$ cat src/rtl/lsu_if.sv
// Data-bus side of the load/store unit: a single req/ack channel with
// word-aligned address, byte enables and lane-replicated write data.
interface lsu_if #(
  parameter int ADDR_W = 32,
  parameter int WORD_W = 32
);
  logic              o_bus_req;
  logic              o_bus_we;
  logic [ADDR_W-1:0] o_bus_addr;
  logic [WORD_W-1:0] o_bus_wdata;
  logic [3:0]        o_bus_be;
  logic              i_bus_ack;
  logic [WORD_W-1:0] i_bus_rdata;

  modport master (
    output o_bus_req, o_bus_we, o_bus_addr, o_bus_wdata, o_bus_be,
    input  i_bus_ack, i_bus_rdata
  );

  modport slave (
    input  o_bus_req, o_bus_we, o_bus_addr, o_bus_wdata, o_bus_be,
    output i_bus_ack, i_bus_rdata
  );
endinterface

$ cat src/rtl/lsu.sv
// Load/store unit between EX and ME: runs one bus transaction per memory op,
// stalls upstream while it is outstanding, and returns extended load data.
module lsu #(
  parameter int ADDR_W   = 32,
  parameter int WORD_W   = 32,
  parameter int TIMEOUT  = 255,
  parameter int MEM_OP_W = 4
) (
  input  logic                clk,
  input  logic                clr,
  input  logic [MEM_OP_W-1:0] i_mem_op,
  input  logic [ADDR_W-1:0]   i_addr,
  input  logic [WORD_W-1:0]   i_wdata,
  output logic                o_stall,
  output logic [WORD_W-1:0]   o_mem_read,
  output logic                o_fault,
  lsu_if.master               bus
);

  localparam logic [MEM_OP_W-1:0] OP_NONE     = MEM_OP_W'(0);
  localparam logic [MEM_OP_W-1:0] OP_RD_BYTE  = MEM_OP_W'(1);
  localparam logic [MEM_OP_W-1:0] OP_RD_HALF  = MEM_OP_W'(2);
  localparam logic [MEM_OP_W-1:0] OP_RD_WORD  = MEM_OP_W'(3);
  localparam logic [MEM_OP_W-1:0] OP_RD_UBYTE = MEM_OP_W'(4);
  localparam logic [MEM_OP_W-1:0] OP_RD_UHALF = MEM_OP_W'(5);
  localparam logic [MEM_OP_W-1:0] OP_WR_BYTE  = MEM_OP_W'(6);
  localparam logic [MEM_OP_W-1:0] OP_WR_HALF  = MEM_OP_W'(7);
  localparam logic [MEM_OP_W-1:0] OP_WR_WORD  = MEM_OP_W'(8);

  localparam int                CNT_W   = $clog2(TIMEOUT + 1);
  localparam logic [CNT_W-1:0]  TO_LAST = CNT_W'(TIMEOUT - 1);

  typedef enum logic [1:0] {S_IDLE, S_ACCESS, S_DONE} state_t;

  function automatic logic [3:0] lane_be(input logic [MEM_OP_W-1:0] op, input logic [1:0] lane);
    case (op)
      OP_WR_BYTE: lane_be = 4'b0001 << lane;
      OP_WR_HALF: lane_be = 4'b0011 << {lane[1], 1'b0};
      default:    lane_be = 4'b1111;
    endcase
  endfunction

  function automatic logic [WORD_W-1:0] lane_wdata(input logic [MEM_OP_W-1:0] op, input logic [WORD_W-1:0] d);
    case (op)
      OP_WR_BYTE: lane_wdata = {4{d[7:0]}};
      OP_WR_HALF: lane_wdata = {2{d[15:0]}};
      default:    lane_wdata = d;
    endcase
  endfunction

  function automatic logic [WORD_W-1:0] load_ext(input logic [MEM_OP_W-1:0] op, input logic [1:0] lane,
                                                 input logic [WORD_W-1:0] rdata);
    logic [WORD_W-1:0] sh;
    logic signed [7:0]  sb;
    logic signed [15:0] shw;
    sh  = rdata >> {lane, 3'b000};
    sb  = sh[7:0];
    shw = sh[15:0];
    case (op)
      OP_RD_BYTE:  load_ext = WORD_W'(sb);
      OP_RD_HALF:  load_ext = WORD_W'(shw);
      OP_RD_UBYTE: load_ext = WORD_W'(sh[7:0]);
      OP_RD_UHALF: load_ext = WORD_W'(sh[15:0]);
      default:     load_ext = rdata;
    endcase
  endfunction

  state_t            state_q, state_d;
  logic [CNT_W-1:0]  cnt_q;
  logic              start, misal_hit, ack_hit, to_hit;
  logic              op_half, op_word, op_wr, misal;

  logic [ADDR_W-1:0]   addr_p1;
  logic                we_p1;
  logic [WORD_W-1:0]   wdata_p1;
  logic [3:0]          be_p1;
  logic [MEM_OP_W-1:0] op_p1;
  logic [1:0]          lane_p1;

  assign op_half = (i_mem_op == OP_RD_HALF) || (i_mem_op == OP_RD_UHALF) || (i_mem_op == OP_WR_HALF);
  assign op_word = (i_mem_op == OP_RD_WORD) || (i_mem_op == OP_WR_WORD);
  assign op_wr   = (i_mem_op == OP_WR_BYTE) || (i_mem_op == OP_WR_HALF) || (i_mem_op == OP_WR_WORD);
  assign misal   = (op_half && i_addr[0]) || (op_word && (i_addr[1:0] != 2'b00));

  always_comb begin
    state_d   = state_q;
    o_stall   = 1'b0;
    start     = 1'b0;
    misal_hit = 1'b0;
    ack_hit   = 1'b0;
    to_hit    = 1'b0;
    case (state_q)
      S_IDLE: begin
        if (i_mem_op != OP_NONE) begin
          o_stall = 1'b1;
          state_d = misal ? S_DONE : S_ACCESS;
          misal_hit = misal;
          start     = !misal;
        end
      end
      S_ACCESS: begin
        o_stall = 1'b1;
        // ack checked first so an ack on the last allowed cycle is not a timeout
        if (bus.i_bus_ack) begin
          ack_hit = 1'b1;
          state_d = S_DONE;
        end else if (cnt_q == TO_LAST) begin
          to_hit  = 1'b1;
          state_d = S_DONE;
        end
      end
      S_DONE:  state_d = S_IDLE;
      default: state_d = S_IDLE;
    endcase
    // reset releases the pipeline immediately, not at the next edge
    if (clr) o_stall = 1'b0;
  end

  // Control stage: FSM, timeout counter and ME-facing results
  always_ff @(posedge clk or posedge clr) begin
    if (clr) begin
      state_q    <= S_IDLE;
      cnt_q      <= '0;
      o_mem_read <= '0;
      o_fault    <= 1'b0;
    end else begin
      state_q <= state_d;
      if (state_q != S_ACCESS) cnt_q <= '0;
      else if (!bus.i_bus_ack)  cnt_q <= cnt_q + 1'b1;
      if (misal_hit || to_hit) begin
        o_fault    <= 1'b1;
        o_mem_read <= '0;
      end else if (ack_hit) begin
        o_fault    <= 1'b0;
        o_mem_read <= we_p1 ? '0 : load_ext(op_p1, lane_p1, bus.i_bus_rdata);
      end
    end
  end

  // Request stage p1: bus fields captured on IDLE exit, stable through ACCESS
  always_ff @(posedge clk) begin
    if (start) begin
      addr_p1  <= {i_addr[ADDR_W-1:2], 2'b00};
      we_p1    <= op_wr;
      wdata_p1 <= lane_wdata(i_mem_op, i_wdata);
      be_p1    <= lane_be(i_mem_op, i_addr[1:0]);
      op_p1    <= i_mem_op;
      lane_p1  <= i_addr[1:0];
    end
  end

  assign bus.o_bus_req   = (state_q == S_ACCESS);
  assign bus.o_bus_we    = we_p1;
  assign bus.o_bus_addr  = addr_p1;
  assign bus.o_bus_wdata = wdata_p1;
  assign bus.o_bus_be    = be_p1;

endmodule

$ cat src/flat_wrapper.sv
// flat-port wrapper written by rule: the top's interface ports become plain ports
module lsu_flat 
#(
  parameter int ADDR_W   = 32,
  parameter int WORD_W   = 32,
  parameter int TIMEOUT  = 255,
  parameter int MEM_OP_W = 4
)
  (clk, clr, i_mem_op, i_addr, i_wdata, o_stall, o_mem_read, o_fault, bus_o_bus_req, bus_o_bus_we, bus_o_bus_addr, bus_o_bus_wdata, bus_o_bus_be, bus_i_bus_ack, bus_i_bus_rdata);
  lsu_if #(.ADDR_W(ADDR_W), .WORD_W(WORD_W)) bus_i ();
  input  logic clk;
  input  logic clr;
  input  logic [MEM_OP_W-1:0] i_mem_op;
  input  logic [ADDR_W-1:0] i_addr;
  input  logic [WORD_W-1:0] i_wdata;
  output logic o_stall;
  output logic [WORD_W-1:0] o_mem_read;
  output logic o_fault;
  output wire logic [$bits(bus_i.o_bus_req)-1:0] bus_o_bus_req;
  output wire logic [$bits(bus_i.o_bus_we)-1:0] bus_o_bus_we;
  output wire logic [$bits(bus_i.o_bus_addr)-1:0] bus_o_bus_addr;
  output wire logic [$bits(bus_i.o_bus_wdata)-1:0] bus_o_bus_wdata;
  output wire logic [$bits(bus_i.o_bus_be)-1:0] bus_o_bus_be;
  input wire logic [$bits(bus_i.i_bus_ack)-1:0] bus_i_bus_ack;
  input wire logic [$bits(bus_i.i_bus_rdata)-1:0] bus_i_bus_rdata;
  assign bus_o_bus_req = bus_i.o_bus_req;
  assign bus_o_bus_we = bus_i.o_bus_we;
  assign bus_o_bus_addr = bus_i.o_bus_addr;
  assign bus_o_bus_wdata = bus_i.o_bus_wdata;
  assign bus_o_bus_be = bus_i.o_bus_be;
  assign bus_i.i_bus_ack = bus_i_bus_ack;
  assign bus_i.i_bus_rdata = bus_i_bus_rdata;
  lsu #(.ADDR_W(ADDR_W), .WORD_W(WORD_W), .TIMEOUT(TIMEOUT), .MEM_OP_W(MEM_OP_W)) u_core (.clk(clk), .clr(clr), .i_mem_op(i_mem_op), .i_addr(i_addr), .i_wdata(i_wdata), .o_stall(o_stall), .o_mem_read(o_mem_read), .o_fault(o_fault), .bus(bus_i));
endmodule
$ cat config.mk
export PLATFORM = asap7
export DESIGN_NAME = lsu_flat
export DESIGN_NICKNAME = d
export VERILOG_FILES = /design/src/rtl/lsu_if.sv /design/src/rtl/lsu.sv /design/src/flat_wrapper.sv
export SDC_FILE = /design/constraint.sdc
export NUM_CORES = 1
export LEC_CHECK = 0
export BUFFER_PORTS_ARGS = -buffer_cell BUFx2_ASAP7_75t_R
export CORE_MARGIN = 0.5
export CORE_UTILIZATION = 58
export CORNER = TC
export CTS_BUF_LIST = BUFx8_ASAP7_75t_R
export CTS_CLUSTER_SIZE = 28
export DETAILED_ROUTE_END_ITERATION = 7
export GPL_ROUTABILITY_DRIVEN = 0
export GPL_TIMING_DRIVEN = 0
export PLACE_DENSITY = 0.94
export SLEW_MARGIN = 40
export SYNTH_ARGS = -nofsm -noshare
export SYNTH_HDL_FRONTEND = slang
export SYNTH_SLANG_ARGS = --single-unit
$ cat constraint.sdc
# times in ps, capacitances in fF
create_clock -name clk -period 570 [get_ports clk]
set_input_delay 85.5 -clock clk [delete_from_list [all_inputs] [get_ports clk]]
set_output_delay 85.5 -clock clk [all_outputs]
set_load 0.5 [all_outputs]
==> results.cfg, run 1 <==
[status]
status = finished, final reports clean

[floorplanning]
die_x_um = 13.2
core-area_um2 = 148
die_area_um2 = 175
start_util = 0.589
rows = 45
die_y_um = 13.2
io_pins = 207

[routing]
drt-total-wl_um = 1940
post_drt_wl_per_cell_um = 1.87
drtIter0Drc = 189
wl_m3_um = 927
wl_m4_um = 293
drc = 0
firstDrtPassIters = 4
antenna_left = 0
vias = 7189
viasPerCell = 6.92
drt-m2-wl_um = 653

[yosys]
synth_area_um2 = 86.9
ys.flop_type = DFFHQNx1
yosysTopAreaCellShare = 0.245
ys_seq_area_frac = 0.433
async_flop_share = 0.371
yosysTopAreaCell = DFFHQNx1
ys_top_cells_by_area = DFFHQNx1 (24%), DFFASRHQNx1 (19%), INVx1 (6.8%), AND3x1 (5.4%), NAND2x1 (5.4%)
syn_inst = 671
yosys_warnings = 1
ys_types = 37
synth_area_per_cell_um2 = 0.130
ys_ff_latch = 116

[global_route]
gr-total-overflow = 0
grt_usage = 0.138
grt_pass1_wl_um = 3130
grt_max_degree = 18
grt_pass1_vias = 6907

[sta]
min_period_over_period = 0.578
finalSetupTns_ps = 0
finalClockSkew_ps = 3.64
rsz0062_at_grt = false
finalHoldViolations = 0
slew_viol_final = 0
fmax_mhz = 3040
tightest_slew_ps = 72.9
setup_viol = 0
relSlewSlack = 0.772
period_minus_slack_ps = 329

[setup_path]
r2r_end = u_core.o_mem_read[19]
crit_path_end_kind = output port
crit_path_start_kind = flip-flop
reg2reg_slack_ps = 242
path_class = flip-flop to output port
path_max_fanout = 10
cp.required_ps = 485
reg2reg_from = u_core.state_q[0]
r2r_cells = 7
crit_arrival_ps = 244

[power]
power_frac_seq = 0.359
p_clk_frac = 0.168
power.density_nw_per_um2 = 11700
p_total_mw = 1.29
combPwrFrac = 0.473
p_switching_mw = 0.437
p_int_mw = 0.854
power.share.switching = 0.339
peakVddDrop_mv = 2.89
p_leak_nw = 85.4

[cts]
clkSlewWorstSetupHoldPaths_ps = 14
cts_buffers = 17
htreeDepth = 4
cts-hold-fix-buffers = 0
clock-root-buffer = BUFx8
cts_resized = 0
clock_latency_ps = 61
cts_setup_buffers = 0
clock-sinks = 116
cts_tree = done
clockBufferDepth = 2

[placed_design]
dp_hpwl_um = 1520
placed_cell_area_um2 = 106
io_buffers = 202

[job]
drv_cap = 0

[cells_and_area]
layout-drive-gt1-share = 0.394
layout.nets = 1040
postLayoutCellArea_um2 = 111
layout_commonest_cell = BUFx2
final_cell_mix = BUFx2 (237), INVx1 (137), DFFHQNx1 (73)
n_antenna_cell = 0
syn_to_final_growth_pct = 27.3

[worst_hold_path]
min_path_type = primary input to asynchronous set/reset pin
stage by stage:
step                hold WS (ps)  utilization  cells  setup slack (ps)
finish                      36.8        0.750   1039               241
global route                35.0        0.750   1039               230
CTS                         36.4        0.750   1039               239
detailed placement          53.4        0.721   1008               217
global placement            52.9        0.719   1006               129
floorplan                   51.6            -    714               203
power groups by stage:
stage               Clock, mW  Combinational [mW]  Sequential [mW]
CTS                     0.217               0.610            0.464
floorplan                   0               0.438            0.464
global placement            0               0.599            0.469
finish                  0.216               0.611            0.464
global route            0.225               0.641            0.469
detailed placement          0               0.607            0.471
synthesized netlist by cell type (2+ instances only):
master         n
AOI211x1       2
OR5x1          2
OR4x1          5
OA211x2       14
AOI21x1       21
OR3x1          7
AO22x1        22
OAI21x1        9
OA21x2         3
AND3x1        54
NOR2x1         3
AND2x2        17
AO21x2        37
DFFHQNx1      73
BUFx6f         9
AND4x1        23
BUFx2         35
XOR2x2         2
BUFx3          3
AO221x1       24
AO22x2         4
NAND2x1       54
AO21x1        41
OR2x2          7
DFFASRHQNx1   43
INVx1        135
AO32x1         8
AO211x2        5
metal layers:
layer / track usage / up-vias / part of all wire
M3: 0.271 / 595 / 0.48
M4: 0.0645 / 114 / 0.15
M5: 0.0412 / 0 / 0.036
M1: - / 2755 / -
M7: 0 / - / 0
M2: 0.300 / 3725 / 0.34
M6: 0 / 0 / 0
worst max path at each step:
stage | start | to | slack, ps | cells past startpoint
after floorplan | clr | o_stall | 203 | 2
after global placement | clr | o_stall | 129 | 4
after detailed placement | i_mem_op[3] | u_core.op_p1[3] | 217 | 8
after CTS | u_core.state_q[0] | bus_o_bus_req | 239 | 4
after global routing | u_core.state_q[0] | bus_o_bus_req | 230 | 4
final | u_core.state_q[0] | bus_o_bus_req | 241 | 4
cells by family after synthesis:
kind of cell,Yosys count,share of synthesized area
buf+inv,184,0.119
flops,116,0.433
other cells,2,0.00101
simple gates,174,0.182
xor+xnor,2,0.00369
compound gates,193,0.262
cell type report:
class,instances,area (µm²)
clock buffer,19,3.32
multi-input combinational,369,38.9
inverter,136,5.98
tie,45,1.97
buffer,48,4.39
sequential,116,37.6
fill,714,37.0
clock inverter,12,0.831
tap,90,2.62
timing repair buffer,204,15.1
sequential cells by signal, summed over array words and instances (netlist names):
register,count
u_core.bus.o_bus_wdata,32
u_core.o_mem_read,32
u_core.bus.o_bus_addr,30
u_core.cnt_q,8
u_core.bus.o_bus_be,4
u_core.op_p1,4
u_core.lane_p1,2
u_core.state_q,2
u_core.bus.o_bus_we,1
u_core.o_fault,1
worst max-delay path, stage by stage, from the launching register on:
cell and delay (ps):
DFFASRHQNx1 79, INVx1 34, AND2x2 29, BUFx6f 20
BUFx2 19
Note: power is estimated with default switching activity, not from simulation.
==> run 2, diff against run 1 <==
--- a/config.mk
+++ b/config.mk
@@ -5,16 +5,17 @@
 export SDC_FILE = /design/constraint.sdc
 export NUM_CORES = 1
 export LEC_CHECK = 0
+export ABC_AREA = 1
 export BUFFER_PORTS_ARGS = -buffer_cell BUFx2_ASAP7_75t_R
 export CORE_MARGIN = 0.5
-export CORE_UTILIZATION = 58
+export CORE_UTILIZATION = 51
 export CORNER = TC
 export CTS_BUF_LIST = BUFx8_ASAP7_75t_R
 export CTS_CLUSTER_SIZE = 28
 export DETAILED_ROUTE_END_ITERATION = 7
 export GPL_ROUTABILITY_DRIVEN = 0
 export GPL_TIMING_DRIVEN = 0
-export PLACE_DENSITY = 0.94
+export PLACE_DENSITY = 0.85
 export SLEW_MARGIN = 40
 export SYNTH_ARGS = -nofsm -noshare
 export SYNTH_HDL_FRONTEND = slang
==> constraint.sdc (replaced) <==
# times in ps, capacitances in fF
create_clock -name clk -period 277 [get_ports clk]
set_input_delay 41.55 -clock clk [delete_from_list [all_inputs] [get_ports clk]]
set_output_delay 41.55 -clock clk [all_outputs]
set_load 0.5 [all_outputs]
==> results.cfg, run 2 <==
[placed_design]
placed_cell_area_um2 = 131
post-place-ws_ps = -47.1
io_buffers = 201
dp_hpwl_um = 1850
dp.cells = 1227

[worst_hold_path]
min_path_type = primary input to flip-flop
holdPathStages = 3
min_from = i_addr[6]
hold_path_end = u_core.bus.o_bus_addr[6]

[setup_path]
crit_family = buffers and inverters
cp.required_ps = 318
r2r_cells = 7
crit_path_end_kind = flip-flop
crit_arrival_ps = 315
path_max_fanout = 10
crit_chain = BUFx3 -> NOR2x1 -> AND3x1 -> BUFx2 -> BUFx3 -> OAI21x1 -> OAI21x1
critical-path-max-stage-delay_ps = 68
reg2reg_from = u_core.state_q[0]
r2r_end = u_core.o_mem_read[9]
path_class = flip-flop to flip-flop
crit_path_start_kind = flip-flop
path_buf_inv = 3
cp_slowest_cell = DFFASRHQNx1
reg2reg_slack_ps = 4

[floorplanning]
die_area_um2 = 248
rows = 54
die_x_um = 15.7
core-area_um2 = 214
io_pins = 207
die_y_um = 15.7
start_util = 0.517

[cells_and_area]
postLayoutCellArea_um2 = 137
layout_commonest_cell = BUFx2
fin_cells = 1281
n_antenna_cell = 0
final_cell_mix = BUFx2 (230), OAI21x1 (147), NAND2x1 (145)
syn_to_final_growth_pct = 24.1
layout.nets = 1263
layout-drive-gt1-share = 0.322

[cts]
clock-root-buffer = BUFx8
clkSlewWorstSetupHoldPaths_ps = 17
htreeDepth = 4
cts_buffers = 17
clockBufferDepth = 2
clock_latency_ps = 62
cts_tree = done
clock-sinks = 116

[power]
p_leak_nw = 103
peakVddDrop_mv = 7.20
p_total_mw = 3.21
power.density_nw_per_um2 = 23400

[status]
status = finished, final reports clean

[routing]
wl_m3_um = 1140
firstDrtPassIters = 3
drt-m2-wl_um = 854
wl_m4_um = 306
antenna_left = 0
post_drt_wl_per_cell_um = 1.84
vias = 8275
drtIter0Drc = 173
viasPerCell = 6.46
drc = 0
drt-total-wl_um = 2360

[yosys]
ys_seq_area_frac = 0.340
synth_area_um2 = 111
async_flop_share = 0.371
synth.most_common_cell = INVx1
yosysTopAreaCellShare = 0.192
synth_area_per_cell_um2 = 0.127
syn_inst = 875
synthTopCellsByCount = INVx1 (148), OAI21x1 (147), NAND2x1 (145)
ys_ff_latch = 116
yosys_warnings = 1
ys_types = 29
yosysTopAreaCell = DFFHQNx1
ys.flop_type = DFFHQNx1
ys_top_cells_by_area = DFFHQNx1 (19%), OAI21x1 (15%), DFFASRHQNx1 (15%), NAND3x1 (14%), NAND2x1 (11%)

[sta]
setup_viol = 0
setup_ws_ps = 3.59
finalHoldViolations = 0
slew_viol_final = 0
tightest_slew_ps = 141
rsz0062_at_grt = true
period_minus_slack_ps = 273
relSlewSlack = 0.559
finalClockSkew_ps = 3.59
min_period_over_period = 0.987
fmax_mhz = 3660

[global_route]
gr-total-overflow = 0
grt_pass1_vias = 8020
grt_max_degree = 45
grt_pass1_wl_um = 3740
grt_usage = 0.117

[job]
drv_cap = 0
==> run 2: cell types whose count changed after synthesis, sizes merged, moves of 17 or more <==
cell,change
AO221,-24
AND4,-23
AND3,-46
NAND2,+94
OAI21,+138
AO21,-61
NAND3,+96
AO22,-26
AND2,+17
NOR2,+39
==> run 2: power by group <==
group / total [mW] / switching, mW / leakage (nW) / internal (mW)
sequential: 0.974 / 0.107 / 23.3 / 0.868
combinational: 1.78 / 1.04 / 74.2 / 0.738
clock: 0.463 / 0.213 / 5.66 / 0.250
total: 3.21 / 1.36 / 103 / 1.86
==> run 2: cell families after synthesis <==
family                 synth area share
other                          0.000790
DFF                               0.340
buffers and inverters             0.102
AOI/OAI and AO/OA                 0.218
and+or+nand+nor                   0.339
==> run 2: how the worst max path moves through the flow <==
stage / slack [ps] / endpoint / startpoint / cells after the start
3_3_place_gp: -45 / o_stall / i_mem_op[3] / 8
6_report: 4 / u_core.o_mem_read[9] / u_core.state_q[0] / 7
4_1_cts: -3 / u_core.o_mem_read[3] / u_core.state_q[0] / 7
2_1_floorplan: -4 / u_core.o_mem_read[0] / i_mem_op[0] / 9
5_1_grt: -5 / u_core.o_mem_read[8] / u_core.state_q[0] / 7
3_5_place_dp: -47 / o_stall / i_mem_op[3] / 8
==> run 2: layout make-up <==
type                            count  area (µm²)
Buffer                             55        5.25
Clock buffer                       19        3.32
Clock inverter                     13        1.02
Fill cell                        1108        76.7
Inverter                          149        6.62
Multi-Input combinational cell    552        61.9
Sequential cell                   116        37.6
Tap cell                          108        3.15
Tie cell                           45        1.97
Timing Repair Buffer              224        16.6
==> run 2: worst register-to-register path, stage delays in order (launching register included) <==
cell         delay [ps]
DFFASRHQNx1          68
BUFx3                26
NOR2x1               30
AND3x1               33
BUFx2                22
BUFx3                35
OAI21x1              27
OAI21x1              11
==> run 2: per-layer routing <==
layer  track usage  vias up
M4          0.0520       90
M7               0        -
M1               -     3293
M2           0.266     4344
M6               0        0
M3           0.233      546
M5          0.0240        2
==> run 2: timing repair <==
item                       CTS  global route
hold buffers                 0            11
pin swaps                    3             3
setup buffers                3             8
setup endpoints to repair   30            30
gates resized for setup     13             9
gates cloned                 0             1
hold endpoints to repair     0            11
==> run 2: stage by stage <==
step                      TNS, ps  utilization  hold WS, ps
final                           0        0.642         1.64
after CTS                   -23.9        0.633        0.414
after global routing        -49.8        0.642       -0.303
after global placement      -2490        0.610         54.6
after detailed placement    -2708        0.610         56.3
after floorplan              -249            -         49.0
==> run 3, diff against run 2 <==
--- a/config.mk
+++ b/config.mk
@@ -15,6 +15,7 @@
 export DETAILED_ROUTE_END_ITERATION = 7
 export GPL_ROUTABILITY_DRIVEN = 0
 export GPL_TIMING_DRIVEN = 0
+export MAX_ROUTING_LAYER = M5
 export PLACE_DENSITY = 0.85
 export SLEW_MARGIN = 40
 export SYNTH_ARGS = -nofsm -noshare
==> results.cfg, run 3 (synthesis results as in run 2) <==
[status]
status = finished, final reports clean

[cts]
clock-root-buffer = BUFx8
clock_latency_ps = 61
htreeDepth = 4
clkSlewWorstSetupHoldPaths_ps = 17
cts_tree = done
clockBufferDepth = 2
cts_buffers = 17
clock-sinks = 116

[global_route]
gr-total-overflow = 0
grt_pass1_vias = 8042
grt_usage = 0.153
grt_max_degree = 45
grt_pass1_wl_um = 3740

[sta]
setup_viol = 0
tightest_slew_ps = 139
finalClockSkew_ps = 3.34
finalSetupTns_ps = 0
rsz0062_at_grt = true
relSlewSlack = 0.564
finalHoldViolations = 0
slew_viol_final = 0
min_period_over_period = 0.984
setup_ws_ps = 4.44
period_minus_slack_ps = 273
fmax_mhz = 3670

[routing]
post_drt_wl_per_cell_um = 1.84
wl_m4_um = 300
antenna_left = 0
dr.max_layer_used = M5
wl_m3_um = 1130
drt-total-wl_um = 2360
vias = 8234
drt-m2-wl_um = 857
drtIter0Drc = 200
viasPerCell = 6.43
drc = 0
firstDrtPassIters = 4

[cells_and_area]
final_cell_mix = BUFx2 (230), OAI21x1 (147), NAND2x1 (145)
syn_to_final_growth_pct = 24.1
layout-drive-gt1-share = 0.322
layout.nets = 1263
n_antenna_cell = 0
layout_commonest_cell = BUFx2
fin_cells = 1281

[floorplanning]
io_pins = 207
die_area_um2 = 248
die_y_um = 15.7
core-area_um2 = 214
start_util = 0.517
rows = 54
die_x_um = 15.7

[power]
p_leak_nw = 103
peakVddDrop_mv = 7.20
p_total_mw = 3.21
power.density_nw_per_um2 = 23400

[setup_path]
path_max_fanout = 10
crit_path_start_kind = flip-flop
critical-path-max-stage-delay_ps = 68
cp_slowest_cell = DFFASRHQNx1
path_buf_inv = 3
path_depth = 7
crit_family = buffers and inverters
crit_arrival_ps = 314
crit_chain = BUFx3 -> NOR2x1 -> AND3x1 -> BUFx2 -> BUFx3 -> OAI21x1 -> OAI21x1
crit_path_end_kind = flip-flop
path_class = flip-flop to flip-flop
cp.required_ps = 318
r2r_cells = 7

[worst_hold_path]
holdPathStages = 3
min_path_type = primary input to flip-flop

[placed_design]
io_buffers = 201
dp_hpwl_um = 1850
post-place-ws_ps = -47.2
dp.cells = 1227

[job]
drv_cap = 0
## run 3: final cells by class
cell class	count	area, µm²
timing repair buffer	224	16.6
clock inverter	13	1.02
clock buffer	19	3.32
inverter	149	6.62
tie	45	1.97
buffer	55	5.25
fill	1108	76.7
tap	108	3.15
sequential	116	37.6
multi-input combinational	552	61.9
## run 3: worst register-to-register path: cells and delay by family (launching register included)
family / cells / stage delay [ps]
buffers and inverters: 3 / 84
DFF: 1 / 68
and+or+nand+nor: 2 / 63
AOI/OAI and AO/OA: 2 / 37
## run 3: where the power goes
part	internal [mW]	total, mW	switching, mW
combinational	0.738	1.78	1.04
clock	0.250	0.463	0.212
sequential	0.868	0.975	0.107
total	1.86	3.21	1.36
## run 3: metrics by stage
| step | hold WS (ps) | util | cell area [µm²] |
|---|---|---|---|
| after global placement | 54.6 | 0.610 | 131 |
| after global routing | -0.298 | 0.642 | 137 |
| after CTS | 0.364 | 0.633 | 136 |
| after floorplan | 49.0 | - | 113 |
| after detailed placement | 56.3 | 0.610 | 131 |
| final | 1.79 | 0.642 | 137 |
## run 3: final timing paths
path,startpoint,to,slack (ps)
min,i_addr[6],u_core.bus.o_bus_addr[6],2
max,u_core.state_q[0],u_core.o_mem_read[9],4
max reg2reg,u_core.state_q[0],u_core.o_mem_read[9],4
min in group asynchronous,clr,u_core.o_mem_read[27],2
min reg2reg,u_core.o_mem_read[31],u_core.o_mem_read[31],56
max in group asynchronous,clr,u_core.o_mem_read[6],232
## run 3: per-layer routing
layer | track usage | vias to the layer above
M6 | - | 0
M7 | - | -
M5 | 0.0275 | 0
M3 | 0.230 | 534
M2 | 0.271 | 4311
M4 | 0.0473 | 96
M1 | - | 3293
## run 3: repair_timing
item,CTS,global route
cloned,0,1
gates resized for setup,13,9
setup endpoints to repair,30,30
setup buffers,3,8
pin swaps,3,3
hold endpoints to repair,0,11
hold buffers,0,11
